`src/rtl/imm_decode_stage.sv`:
```
// RISC-V immediate decode: opcode-derived format, XLEN immediate, illegal flag; one-cycle latency.
// Valid/ready output with a two-entry skid; in_ready is !skid_valid (registered), flush drops everything.
module imm_decode_stage #(
  parameter int XLEN  = 32,
  parameter int TAG_W = 32,
  parameter int CNT_W = 16
) (
  input  logic             CLK,
  input  logic             RSTn,
  input  logic             flush,
  input  logic             in_valid,
  output logic             in_ready,
  input  logic [31:0]      in_instr,
  input  logic [TAG_W-1:0] in_tag,
  output logic             out_valid,
  input  logic             out_ready,
  output logic [XLEN-1:0]  out_imm,
  output logic [2:0]       out_fmt,
  output logic             out_illegal,
  output logic [TAG_W-1:0] out_tag,
  output logic [CNT_W-1:0] illegal_cnt
);

  typedef struct packed {
    logic [XLEN-1:0]  imm;
    logic [2:0]       fmt;
    logic             ill;
    logic [TAG_W-1:0] tag;
  } pay_t;

  logic [6:0]      w_opc;
  logic [2:0]      w_f3;
  logic [7:0]      w_oh;
  logic            w_bad_opc;
  logic            w_sh_bad;
  logic [XLEN-1:0] w_imm_i, w_imm_s, w_imm_b, w_imm_u, w_imm_j, w_imm_sh, w_imm_z;
  logic [XLEN-1:0] w_imm;
  logic [2:0]      w_fmt;
  logic            w_ill;
  logic            w_acc;
  logic            w_drain;
  pay_t            w_new;

  pay_t            r_out, r_skid;
  logic            r_out_vld, r_skid_vld;
  logic [CNT_W-1:0] r_cnt;

  assign w_opc = in_instr[6:0];
  assign w_f3  = in_instr[14:12];

  // One-hot over format codes; bit k set means fmt k. All-zero means unsupported opcode.
  always_comb begin
    w_oh      = '0;
    w_bad_opc = 1'b0;
    case (w_opc)
      7'b0000011, 7'b1100111: w_oh[1] = 1'b1;
      7'b0010011: begin
        if (w_f3 == 3'b001 || w_f3 == 3'b101) w_oh[6] = 1'b1;
        else                                  w_oh[1] = 1'b1;
      end
      7'b0100011:             w_oh[2] = 1'b1;
      7'b1100011:             w_oh[3] = 1'b1;
      7'b0110111, 7'b0010111: w_oh[4] = 1'b1;
      7'b1101111:             w_oh[5] = 1'b1;
      7'b0110011:             w_oh[0] = 1'b1;
      7'b1110011: begin
        if (w_f3[2]) w_oh[7] = 1'b1;
        else         w_oh[1] = 1'b1;
      end
      default:                w_bad_opc = 1'b1;
    endcase
  end

  always_comb begin
    w_imm_i        = {XLEN{in_instr[31]}};
    w_imm_i[11:0]  = in_instr[31:20];
    w_imm_s        = {XLEN{in_instr[31]}};
    w_imm_s[11:0]  = {in_instr[31:25], in_instr[11:7]};
    w_imm_b        = {XLEN{in_instr[31]}};
    w_imm_b[12:0]  = {in_instr[31], in_instr[7], in_instr[30:25], in_instr[11:8], 1'b0};
    w_imm_u        = {XLEN{in_instr[31]}};
    w_imm_u[31:0]  = {in_instr[31:12], 12'b0};
    w_imm_j        = {XLEN{in_instr[31]}};
    w_imm_j[20:0]  = {in_instr[31], in_instr[19:12], in_instr[20], in_instr[30:21], 1'b0};
    w_imm_sh       = '0;
    if (XLEN == 64) w_imm_sh[5:0] = in_instr[25:20];
    else            w_imm_sh[4:0] = in_instr[24:20];
    w_imm_z        = '0;
    w_imm_z[4:0]   = in_instr[19:15];
  end

  // RV32 has only 5-bit shift amounts, so instr[25] set is a reserved encoding there.
  assign w_sh_bad = (XLEN == 32) && in_instr[25];

  always_comb begin
    w_imm = '0;
    w_fmt = 3'd0;
    case (w_oh)
      8'b0000_0010: begin w_imm = w_imm_i; w_fmt = 3'd1; end
      8'b0000_0100: begin w_imm = w_imm_s; w_fmt = 3'd2; end
      8'b0000_1000: begin w_imm = w_imm_b; w_fmt = 3'd3; end
      8'b0001_0000: begin w_imm = w_imm_u; w_fmt = 3'd4; end
      8'b0010_0000: begin w_imm = w_imm_j; w_fmt = 3'd5; end
      8'b0100_0000: begin w_imm = w_sh_bad ? '0 : w_imm_sh; w_fmt = 3'd6; end
      8'b1000_0000: begin w_imm = w_imm_z; w_fmt = 3'd7; end
      default:      begin w_imm = '0;      w_fmt = 3'd0; end
    endcase
  end

  assign w_ill   = w_bad_opc || (w_oh[6] && w_sh_bad);
  assign w_new   = '{imm: w_imm, fmt: w_fmt, ill: w_ill, tag: in_tag};
  assign w_acc   = in_valid && !r_skid_vld;
  assign w_drain = !r_out_vld || out_ready;

  always_ff @(posedge CLK) begin
    if (!RSTn) begin
      r_out      <= '0;
      r_skid     <= '0;
      r_out_vld  <= 1'b0;
      r_skid_vld <= 1'b0;
      r_cnt      <= '0;
    end else if (flush) begin
      r_out_vld  <= 1'b0;
      r_skid_vld <= 1'b0;
    end else begin
      if (w_drain) begin
        // A full skid implies in_ready=0, so no new entry competes with the skid move.
        if (r_skid_vld) begin
          r_out      <= r_skid;
          r_out_vld  <= 1'b1;
          r_skid_vld <= 1'b0;
        end else if (w_acc) begin
          r_out      <= w_new;
          r_out_vld  <= 1'b1;
        end else begin
          r_out_vld  <= 1'b0;
        end
      end else if (w_acc) begin
        r_skid     <= w_new;
        r_skid_vld <= 1'b1;
      end
      if (w_acc && w_ill && (r_cnt != {CNT_W{1'b1}}))
        r_cnt <= r_cnt + CNT_W'(1);
    end
  end

  assign in_ready    = !r_skid_vld;
  assign out_valid   = r_out_vld;
  assign out_imm     = r_out.imm;
  assign out_fmt     = r_out.fmt;
  assign out_illegal = r_out.ill;
  assign out_tag     = r_out.tag;
  assign illegal_cnt = r_cnt;

endmodule

```
`config.mk`:
```
export PLATFORM = ihp-sg13g2
export DESIGN_NAME = imm_decode_stage
export DESIGN_NICKNAME = d
export VERILOG_FILES = /design/src/rtl/imm_decode_stage.sv
export SDC_FILE = /design/constraint.sdc
export NUM_CORES = 1
export LEC_CHECK = 0
export ABC_CLOCK_PERIOD_IN_PS = 1600
export BUFFER_PORTS_ARGS = -buffer_cell sg13g2_buf_4
export CELL_PAD_IN_SITES_DETAIL_PLACEMENT = 1
export CELL_PAD_IN_SITES_GLOBAL_PLACEMENT = 2
export CORE_MARGIN = 22
export CORE_UTILIZATION = 37
export CTS_CLUSTER_DIAMETER = 120
export DETAILED_ROUTE_END_ITERATION = 7
export GPL_TIMING_DRIVEN = 0
export HOLD_SLACK_MARGIN = 0.06
export PLACE_DENSITY = 0.81
export SLEW_MARGIN = 10
export SYNTH_ARGS = -nofsm -noshare
export SYNTH_HDL_FRONTEND = slang
export SYNTH_SLANG_ARGS = --single-unit
```
`constraint.sdc`:
```
create_clock -name CLK -period 1.6 [get_ports CLK]
set_input_delay 0.08 -clock CLK [delete_from_list [all_inputs] [get_ports CLK]]
set_output_delay 0.08 -clock CLK [all_outputs]
set_load 0.1 [all_outputs]
```
After elaboration in Yosys (flattened, before gate mapping)

Index checks and enable logic that the tools add are counted.

Equal/unequal tests: 20
Reduce and logical (&&, ||, !) cells: 18
Bitwise gates (word level): 3
Muxes and demuxes: 20
Add/sub/neg operators: 1

Operators with widths:

| cell                    | number |
|---|---|
| $pmux W32 S7            | 1 |
| $mux W68                | 2 |
| $eq A7 B7 Y1 const B    | 4 |
| $eq A7 B6 Y1 const B    | 3 |
| $pmux W3 S7             | 1 |
| $add A16 B1 Y16 const B | 1 |
| $ne A16 B16 Y1 const B  | 1 |
| $eq A7 B5 Y1 const B    | 2 |
| $mux W1                 | 14 |
| $reduce_or A10 Y1       | 1 |
| $eq A8 B2 Y1 const B    | 1 |
| $eq A8 B3 Y1 const B    | 1 |
| $eq A8 B4 Y1 const B    | 1 |
| $eq A8 B5 Y1 const B    | 1 |
| $eq A8 B6 Y1 const B    | 1 |
| $eq A8 B7 Y1 const B    | 1 |
| $eq A8 B8 Y1 const B    | 1 |
| $eq A7 B2 Y1 const B    | 1 |
| $reduce_and A3 Y1       | 2 |
| $reduce_or A2 Y1        | 3 |
| $mux W5                 | 1 |
| $logic_and A1 B1 Y1     | 4 |
| $eq A3 B1 Y1 const B    | 1 |
| $eq A3 B3 Y1 const B    | 1 |
| 7 further kinds         | 12 |

Output and inout port bits: 86
Register bits after elaboration: 154
Bits of input ports: 69
Logic and storage cells: 73

Depth between registers and ports, before layout

Gate-level depths: netlist of run 1.

Depth in word-level cells: 9
Gate-level depth with buffers: 9
Gate-level depth less buffers: 6

Worst setup path before layout of run 1

OpenSTA, ideal clock, no wires.

Path kind: reg2reg
Start: register r_cnt[1], in the netlist illegal_cnt[1]
End: register r_cnt[4], in the netlist illegal_cnt[4]
Data required time: 1.482 ns
Clock period less this slack: 1.513 ns
Buffers on the path: 0
Stages on the path, launching flop included: 6
Arrival time: 1.394 ns
Path slack: 0.087 ns
Setup time: 0.118 ns
Cells stage by stage: dfrbpq_1 -> and4_1 -> nand4_1 -> nor2_2 -> nor3_1 -> mux2_1

Cells in the longest elaborated chain, start to end: 3
Elaborated cells on any way between the ends: 4
Those cells by class: 1 x add/sub; 1 x eq/ne; 2 x reduce/logical

RTL lines:

| item                                                    | RTL line | text |
|---|---|---|
| start: declaration                                      | 46       | `logic [CNT_W-1:0] r_cnt;` |
| start signal: assignment                                | 143      | `r_cnt <= r_cnt + CNT_W'(1);` |
| branches (longest 3 deep; another with $add A16 B1 Y16) | n/a      |  |

Several ways; the timed one is not identified.
A chain may end at the register's enable or synchronous reset.

Final worst setup path of run 1

Start: register r_skid_vld
End: register r_cnt[3], in the netlist illegal_cnt[3]

Cells in the longest elaborated chain, start to end: 5

RTL lines:

| item                               | RTL line | text |
|---|---|---|
| start: declaration                 | 45       | `logic r_out_vld, r_skid_vld;` |
| start signal: assignment           | 120      | `r_skid_vld <= 1'b0;` |
| start signal: assignment           | 124      | `r_skid_vld <= 1'b0;` |
| start signal: assignment           | 131      | `r_skid_vld <= 1'b0;` |
| $logic_not A1 Y1                   | 112      | `assign w_acc = in_valid && !r_skid_vld;` |
| $logic_and A1 B1 Y1                | 112      |  |
| $logic_and A1 B1 Y1 (2 in series)  | 142      | `if (w_acc && w_ill && (r_cnt != {CNT_W{1'b1}}))` |
| $reduce_and A2 Y1 (no source line) | n/a      |  |

Every way passes these cells.

==> flow_metrics.tcl, run 1 <==
set metrics [dict create \
    mostFrequentLayoutCell "buf_4" \
    syn-cell-area_sq_um 14500 \
    io_buffers 150 \
    ys_ff_latch 154 \
    synth_area_per_inst_sq_um 16.0 \
    ir_drop_v 0.0113 \
    timing.final.max_slew_violations 0 \
    placedCellCount 1270 \
    vias 7858 \
    core_sq_um 38800 \
    numClockSinks 154 \
    setup_total_negative_slack_ns 0 \
    initial_utilization_pct 37.3 \
    final-setup-viol-count 0 \
    most-common-layout-cells "buf_4 (159), dfrbpq_1 (154), tiehi (154)" \
    cts_inserted_buffers 49 \
    clkLatencyLatePin_ns 0.37 \
    arrival_ns 1.76 \
    status "finished, violations left" \
    register_area_sq_um 7540 \
    cp_max_fo 8 \
    critical_path.top_delay_family "simple AND/OR/NAND/NOR gates" \
    critPathKind "reg -> reg" \
    post-route-util_pct 54.0 \
    max_slew_margin_pct 83.2 \
    die_area_sq_um 58400 \
    cts-htree-levels 5 \
    leakagePower_nw 1140 \
    layout-drive-gt1-share_pct 18.2 \
    detail_route.vias_per_cell 5.64 \
    cts.reportedPaths.clkPinSlew_ns 0.03 \
    ys.warnings.count 1 \
    required_ns 1.85 \
    clock.fmax_ghz 0.662 \
    clock_tree_buffer_depth 3 \
    dr.first_iter.drc_count 381 \
    clock_skew_ns 0.00650 \
    min_path_type "in -> reg" \
    layout.nets 1458 \
    antenna_cells_inserted 0 \
    well_tap_count 0 \
    reg2reg_depth 9 \
    globalplace.congestion 0.539 \
    synth_sequential_area_ratio_pct 52.1 \
    cts_root_buffer "buf_8" \
    die-height_um 242 \
    drc_errors 0 \
    crit_chain "buf_4 > inv_2 > and3_2 > nand4_1 > and2_1 > buf_8 > buf_2 > nor4_2 > mux2_1" \
    design_area_sq_um 20900 \
    placement.cell_area_sq_um 18200 \
    netlist_instances 902 \
    detail_route.wirelength_um 41800 \
    worst_hold_path_cells 4 \
    finalHoldViolCount 0 \
    p_total_mw 10.6 \
    cp-end-kind "flip-flop" \
    grt_first_pass_wirelength_um 62500 \
    antenna_violations_before_repair 0 \
    cap_violations 0 \
    pin_count 155 \
    pin_count_of_the_biggest_net_entering_global_routing 17 \
    detail_route.wl_per_cell_um 30.0 \
    timing.critical_path.depth 9 \
    grt_overflow 0 \
    die_width_um 242 \
    final_period_minus_worst_setup_slack_ns 1.51 \
    drt_pass1_iterations 5 \
    layout-area-overhead-vs-synth_pct 44.7 \
    power.density_nw_per_um2 508 \
    fin_cells 1393 \
    setup.worst_path.start_class "flip-flop" \
    min_period_over_period_pct 94.4 \
    grt_pass1_vias 8364 \
    critPathBufInv 4 \
    ant_nets 0 \
    fanout_violations 1 \
    rows 52 \
    crit_path_top_delay_cell "mux2_1" \
    cts_tree "done" \
    violations "fanout limit" \
    global_route.usage.total_pct 9.49 \
    netlist-cell-type-count 35 \
    hpwlAfterDp_um 32300 \
    worst-slew-pin-transition_ns 0.421 \
    critical-path-max-stage-delay_ns 0.19 \
    footprint_of_the_multi_input_gates_sq_um 6230 \
    filler_cell_count 2576 \
]
[power breakdown]
group / internal [mW] / switching (mW) / total [mW]
registers: 5.31 / 0.0296 / 5.34
logic: 0.350 / 0.576 / 0.926
clock network: 2.97 / 1.39 / 4.37
total: 8.64 / 2.00 / 10.6
[flip-flops by register name, indices dropped and copies added, names as in the netlist]
signal       cells
r_skid          68
out_valid        1
out_tag         32
illegal_cnt     16
out_imm         32
out_illegal      1
out_fmt          3
r_skid_vld       1
[repair_timing]
action,in CTS,in global routing
pin swaps,3,3
setup endpoints to repair,108,88
setup buffers,4,1
hold buffers,64,0
endpoints found under the hold margin,128,0
resized for setup,19,18
[metal layers]
layer | vias up | wire length [um] | track usage, %
Metal5 | - | 0 | 0
Metal4 | 0 | 566 | 0.0600
Metal3 | 103 | 19100 | 15.4
Metal2 | 3683 | 22100 | 23.3
Metal1 | 4072 | - | -
[per-stage QoR]
| stage | hold slack [ns] | setup WS (ns) |
|---|---|---|
| CTS | 0.0823 | 0.0195 |
| floorplan | 0.186 | 0.0871 |
| finish | 0.106 | 0.0895 |
| detailed placement | 0.262 | -0.465 |
| global placement | 0.257 | -0.135 |
| global route | 0.0788 | -0.0116 |
[cell families after synthesis]
logic type      synth area share [%]
simple gates                    22.0
compound gates                  15.4
flops                           52.1
buf+inv                         4.77
mux                             5.39
xor+xnor                       0.201
other cells                   0.0502
[cells in the mapped netlist]
cell / instances / area, sq um
buf_4: 2 / 29.0
nor2_2: 2 / 21.8
inv_1: 19 / 103
nand3b_1: 6 / 76.2
a21oi_1: 128 / 1160
and3_1: 5 / 63.5
or2_1: 18 / 163
nand2b_1: 3 / 27.2
or3_2: 1 / 14.5
a22oi_1: 21 / 228
or4_1: 1 / 14.5
a221oi_1: 7 / 102
nand3_1: 26 / 236
xnor2_1: 2 / 29.0
nor2_1: 98 / 711
buf_8: 2 / 47.2
nand4_1: 10 / 109
nor2b_2: 1 / 12.7
nor4_1: 3 / 32.7
nor3_2: 3 / 49.0
dfrbpq_1: 154 / 7540
o21ai_1: 72 / 653
nand2_2: 1 / 10.9
mux2_1: 43 / 780
nor3_1: 47 / 426
nand2_1: 116 / 842
nor4_2: 3 / 65.3
and4_1: 2 / 29.0
and2_1: 22 / 200
buf_2: 9 / 81.6
buf_1: 59 / 428
or3_1: 2 / 25.4
tiehi: 1 / 7.26
nor2b_1: 6 / 54.4
a21o_1: 7 / 88.9
[area by class of cell]
cell class | count | share of cell area, %
buffer | 71 | 2.85
clock buffer | 49 | 7.19
clock inverter | 6 | 0.156
inverter | 19 | 0.503
multi-input combinational | 656 | 29.8
sequential | 154 | 36.0
tie | 154 | 5.34
timing repair buffer | 284 | 18.2
[path summary, 6_finish.rpt]
kind                     from              to  slack (ns)
setup reg to reg   r_skid_vld  illegal_cnt[3]        0.09
hold / removal    in_instr[7]      r_skid[47]        0.11
hold reg to reg   out_imm[25]     out_imm[25]        0.28
setup / recovery   r_skid_vld  illegal_cnt[3]        0.09
[tightest hold or removal path, stage by stage]
cell and delay [ns]:
buf_4 0.07, and2_1 0.09, a221oi_1 0.10, a21oi_1 0.07
(Power assumes the default switching activity.)
==> run 2, diff against run 1 <==
- ABC_AREA: default -> 1
- CORE_UTILIZATION: 37 -> 36
==> run 2 against run 1 <==
The flow finishes with violations (fanout limit, setup timing). Fmax down 6.3%. Register-to-register slack worse by 0.10 ns. Largest power group unchanged. Power up 1.3%. Highest routed layer is now Metal5.
==> flow_metrics.tcl, run 2 <==
set metrics [dict create \
    die_width_um 241 \
    synth.most_common_cell "a21oi_1" \
    io_buffers 153 \
    well_tap_count 0 \
    leakagePower_nw 1130 \
    detail_route.wirelength_um 41600 \
    globalplace.congestion 0.535 \
    clkLatencyLatePin_ns 0.38 \
    antenna_cells_inserted 0 \
    drt_pass1_iterations 4 \
    setup_ws_ns -0.0124 \
    grt_overflow 0 \
    global_route.usage.total_pct 9.44 \
    core_sq_um 38800 \
    most-common-layout-cells "a21oi_1 (200), buf_4 (163), tiehi (154)" \
    power.density_nw_per_um2 512 \
    cts.reportedPaths.clkPinSlew_ns 0.03 \
    post_synth_most_frequent_cells "a21oi_1 (203), dfrbpq_1 (154), o21ai_1 (152)" \
    layout-area-overhead-vs-synth_pct 49.9 \
    critPathKind "reg -> reg" \
    layout-drive-gt1-share_pct 19.9 \
    timing.final.max_slew_violations 0 \
    violations "fanout limit, setup timing" \
    final-setup-viol-count 1 \
    critical-path-max-stage-delay_ns 0.19 \
    mostFrequentLayoutCell "a21oi_1" \
    worst-slew-pin-transition_ns 0.312 \
    unrepaired_setup_endpoints_after_global_routing "yes" \
    fanout_violations 1 \
    min_period_over_period_pct 101 \
    final_period_minus_worst_setup_slack_ns 1.61 \
    crit_chain "nand2_2 > nor3_2 > nand4_1 > buf_2 > nor3_2 > nand4_1 > nor3_2 > nand3_1 > buf_4 > buf_8 > buf_4 > nand3_1 > nand2_1 > nor2_2" \
    numClockSinks 154 \
    ant_nets 0 \
    cts_root_buffer "buf_8" \
    cts-htree-levels 5 \
    cts_inserted_buffers 49 \
    arrival_ns 1.87 \
    crit_path_top_delay_cell "dfrbpq_2" \
    finalHoldViolCount 0 \
    die-height_um 241 \
    antenna_violations_before_repair 0 \
    rows 52 \
    grt_pass1_vias 8415 \
    cts_tree "done" \
    metal2Wirelength_um 22800 \
    synth_top_cell_by_area "dfrbpq_1" \
    pin_count 155 \
    ys_ff_latch 154 \
    layout.nets 1518 \
    clock_skew_ns 0.00818 \
    cp_max_fo 3 \
    ys_top_cells_by_area "dfrbpq_1 (54%), a21oi_1 (13%), o21ai_1 (9.8%)" \
    setup_total_negative_slack_ns -0.0124 \
    p_total_mw 10.8 \
    hpwlAfterDp_um 31900 \
    cp_common_cell "nor3_2" \
    metal4_wirelength_um 1180 \
    netlist_instances 921 \
    synth_area_per_inst_sq_um 15.2 \
    vias 7787 \
    pin_count_of_the_biggest_net_entering_global_routing 17 \
    synth_sequential_area_ratio_pct 53.7 \
    status "finished, violations left" \
    dr.first_iter.drc_count 300 \
    initial_utilization_pct 36.2 \
    required_ns 1.86 \
    netlist-cell-type-count 27 \
    filler_cell_count 2638 \
    syn-cell-area_sq_um 14000 \
    clock_tree_buffer_depth 3 \
    cap_violations 0 \
    detail_route.vias_per_cell 5.36 \
    yosys.area.top_type_share_pct 53.7 \
    post-route-util_pct 54.2 \
    ir_drop_v 0.00752 \
    detail_route.wl_per_cell_um 28.6 \
    max_flop_register "r_skid" \
    yosys_most_used_dff "dfrbpq_1" \
    ys.warnings.count 1 \
    grt_first_pass_wirelength_um 62200 \
    die_area_sq_um 58300 \
    largest_register_ff_count 68 \
    drc_errors 0 \
    setup.worst_path.start_class "flip-flop" \
    max_slew_margin_pct 87.6 \
    clock.fmax_ghz 0.620 \
    cp-end-kind "flip-flop" \
    min_path_type "in -> reg" \
    wl_metal3_um 17600 \
]
run 2: cell types whose count changed after synthesis, moves of 38 or more:
cell	previous run	this run
a21oi_1	128	203
inv_1	19	109
mux2_1	43	0
nand2_1	116	74
nor2_1	98	25
nor3_1	47	9
o21ai_1	72	152
run 2: worst paths after layout:
kind / start / end / slack (ns) / depth (start not counted)
worst max-delay path: illegal_cnt[1] / illegal_cnt[4] / -0.01 / 14
worst min register to register: r_skid[30] / r_skid[30] / 0.29 / 2
worst max register to register: illegal_cnt[1] / illegal_cnt[4] / -0.01 / 14
worst min-delay path: in_instr[7] / r_skid[36] / 0.09 / 5
run 2: timing repair:
action	in CTS	in global routing
setup buffers	38	18
hold buffers	59	0
pin swaps	11	13
endpoints found under the hold margin	105	0
resized for setup	39	32
setup endpoints to repair	90	82
run 2: report_power, final:
group | internal, mW | switching (mW) | total, mW
logic | 0.383 | 0.640 | 1.02
clock network | 2.98 | 1.39 | 4.37
registers | 5.34 | 0.0435 | 5.39
run 2: area by class of cell:
type	instances	area, sq um	area share [%]
Buffer	67	552	2.62
Clock buffer	49	1500	7.15
Clock inverter	6	32.7	0.155
Inverter	111	626	2.98
Timing Repair Buffer	324	4230	20.1
Multi-Input combinational cell	588	5420	25.7
Sequential cell	154	7550	35.9
Tie cell	154	1120	5.31
run 2: kinds of logic after synthesis:
family / after synthesis / share of synthesized area [%]
compound gates: 373 / 24.5
simple gates: 204 / 12.3
buf+inv: 178 / 8.22
flops: 154 / 53.7
xor+xnor: 11 / 1.14
other cells: 1 / 0.0517
run 2: metrics by stage:
step / cells / worst slack, ns / area, sq um / hold WS (ns)
global route: 1453 / -0.162 / 21000 / 0.0710
detailed placement: 1294 / -0.659 / 17900 / 0.279
CTS: 1444 / -0.0905 / 20800 / 0.0836
floorplan: 1074 / -0.258 / 15200 / 0.198
finish: 1453 / -0.0124 / 21000 / 0.0914
global placement: 1227 / -0.346 / 17400 / 0.277
run 2: worst max-delay path, delay by kind of cell, from the launching register on:
family | cells | cell delay (ns)
and+or+nand+nor | 10 | 0.91
buffers and inverters | 4 | 0.38
DFF | 1 | 0.19
run 2: metal layers:
layer | up-vias | GRT usage, % | part of all wire, %
Metal1 | 4112 | - | -
Metal2 | 3569 | 24.2 | 55
Metal3 | 103 | 14.4 | 42
Metal4 | 3 | 0.218 | 2.8
Metal5 | - | 0 | 0.041
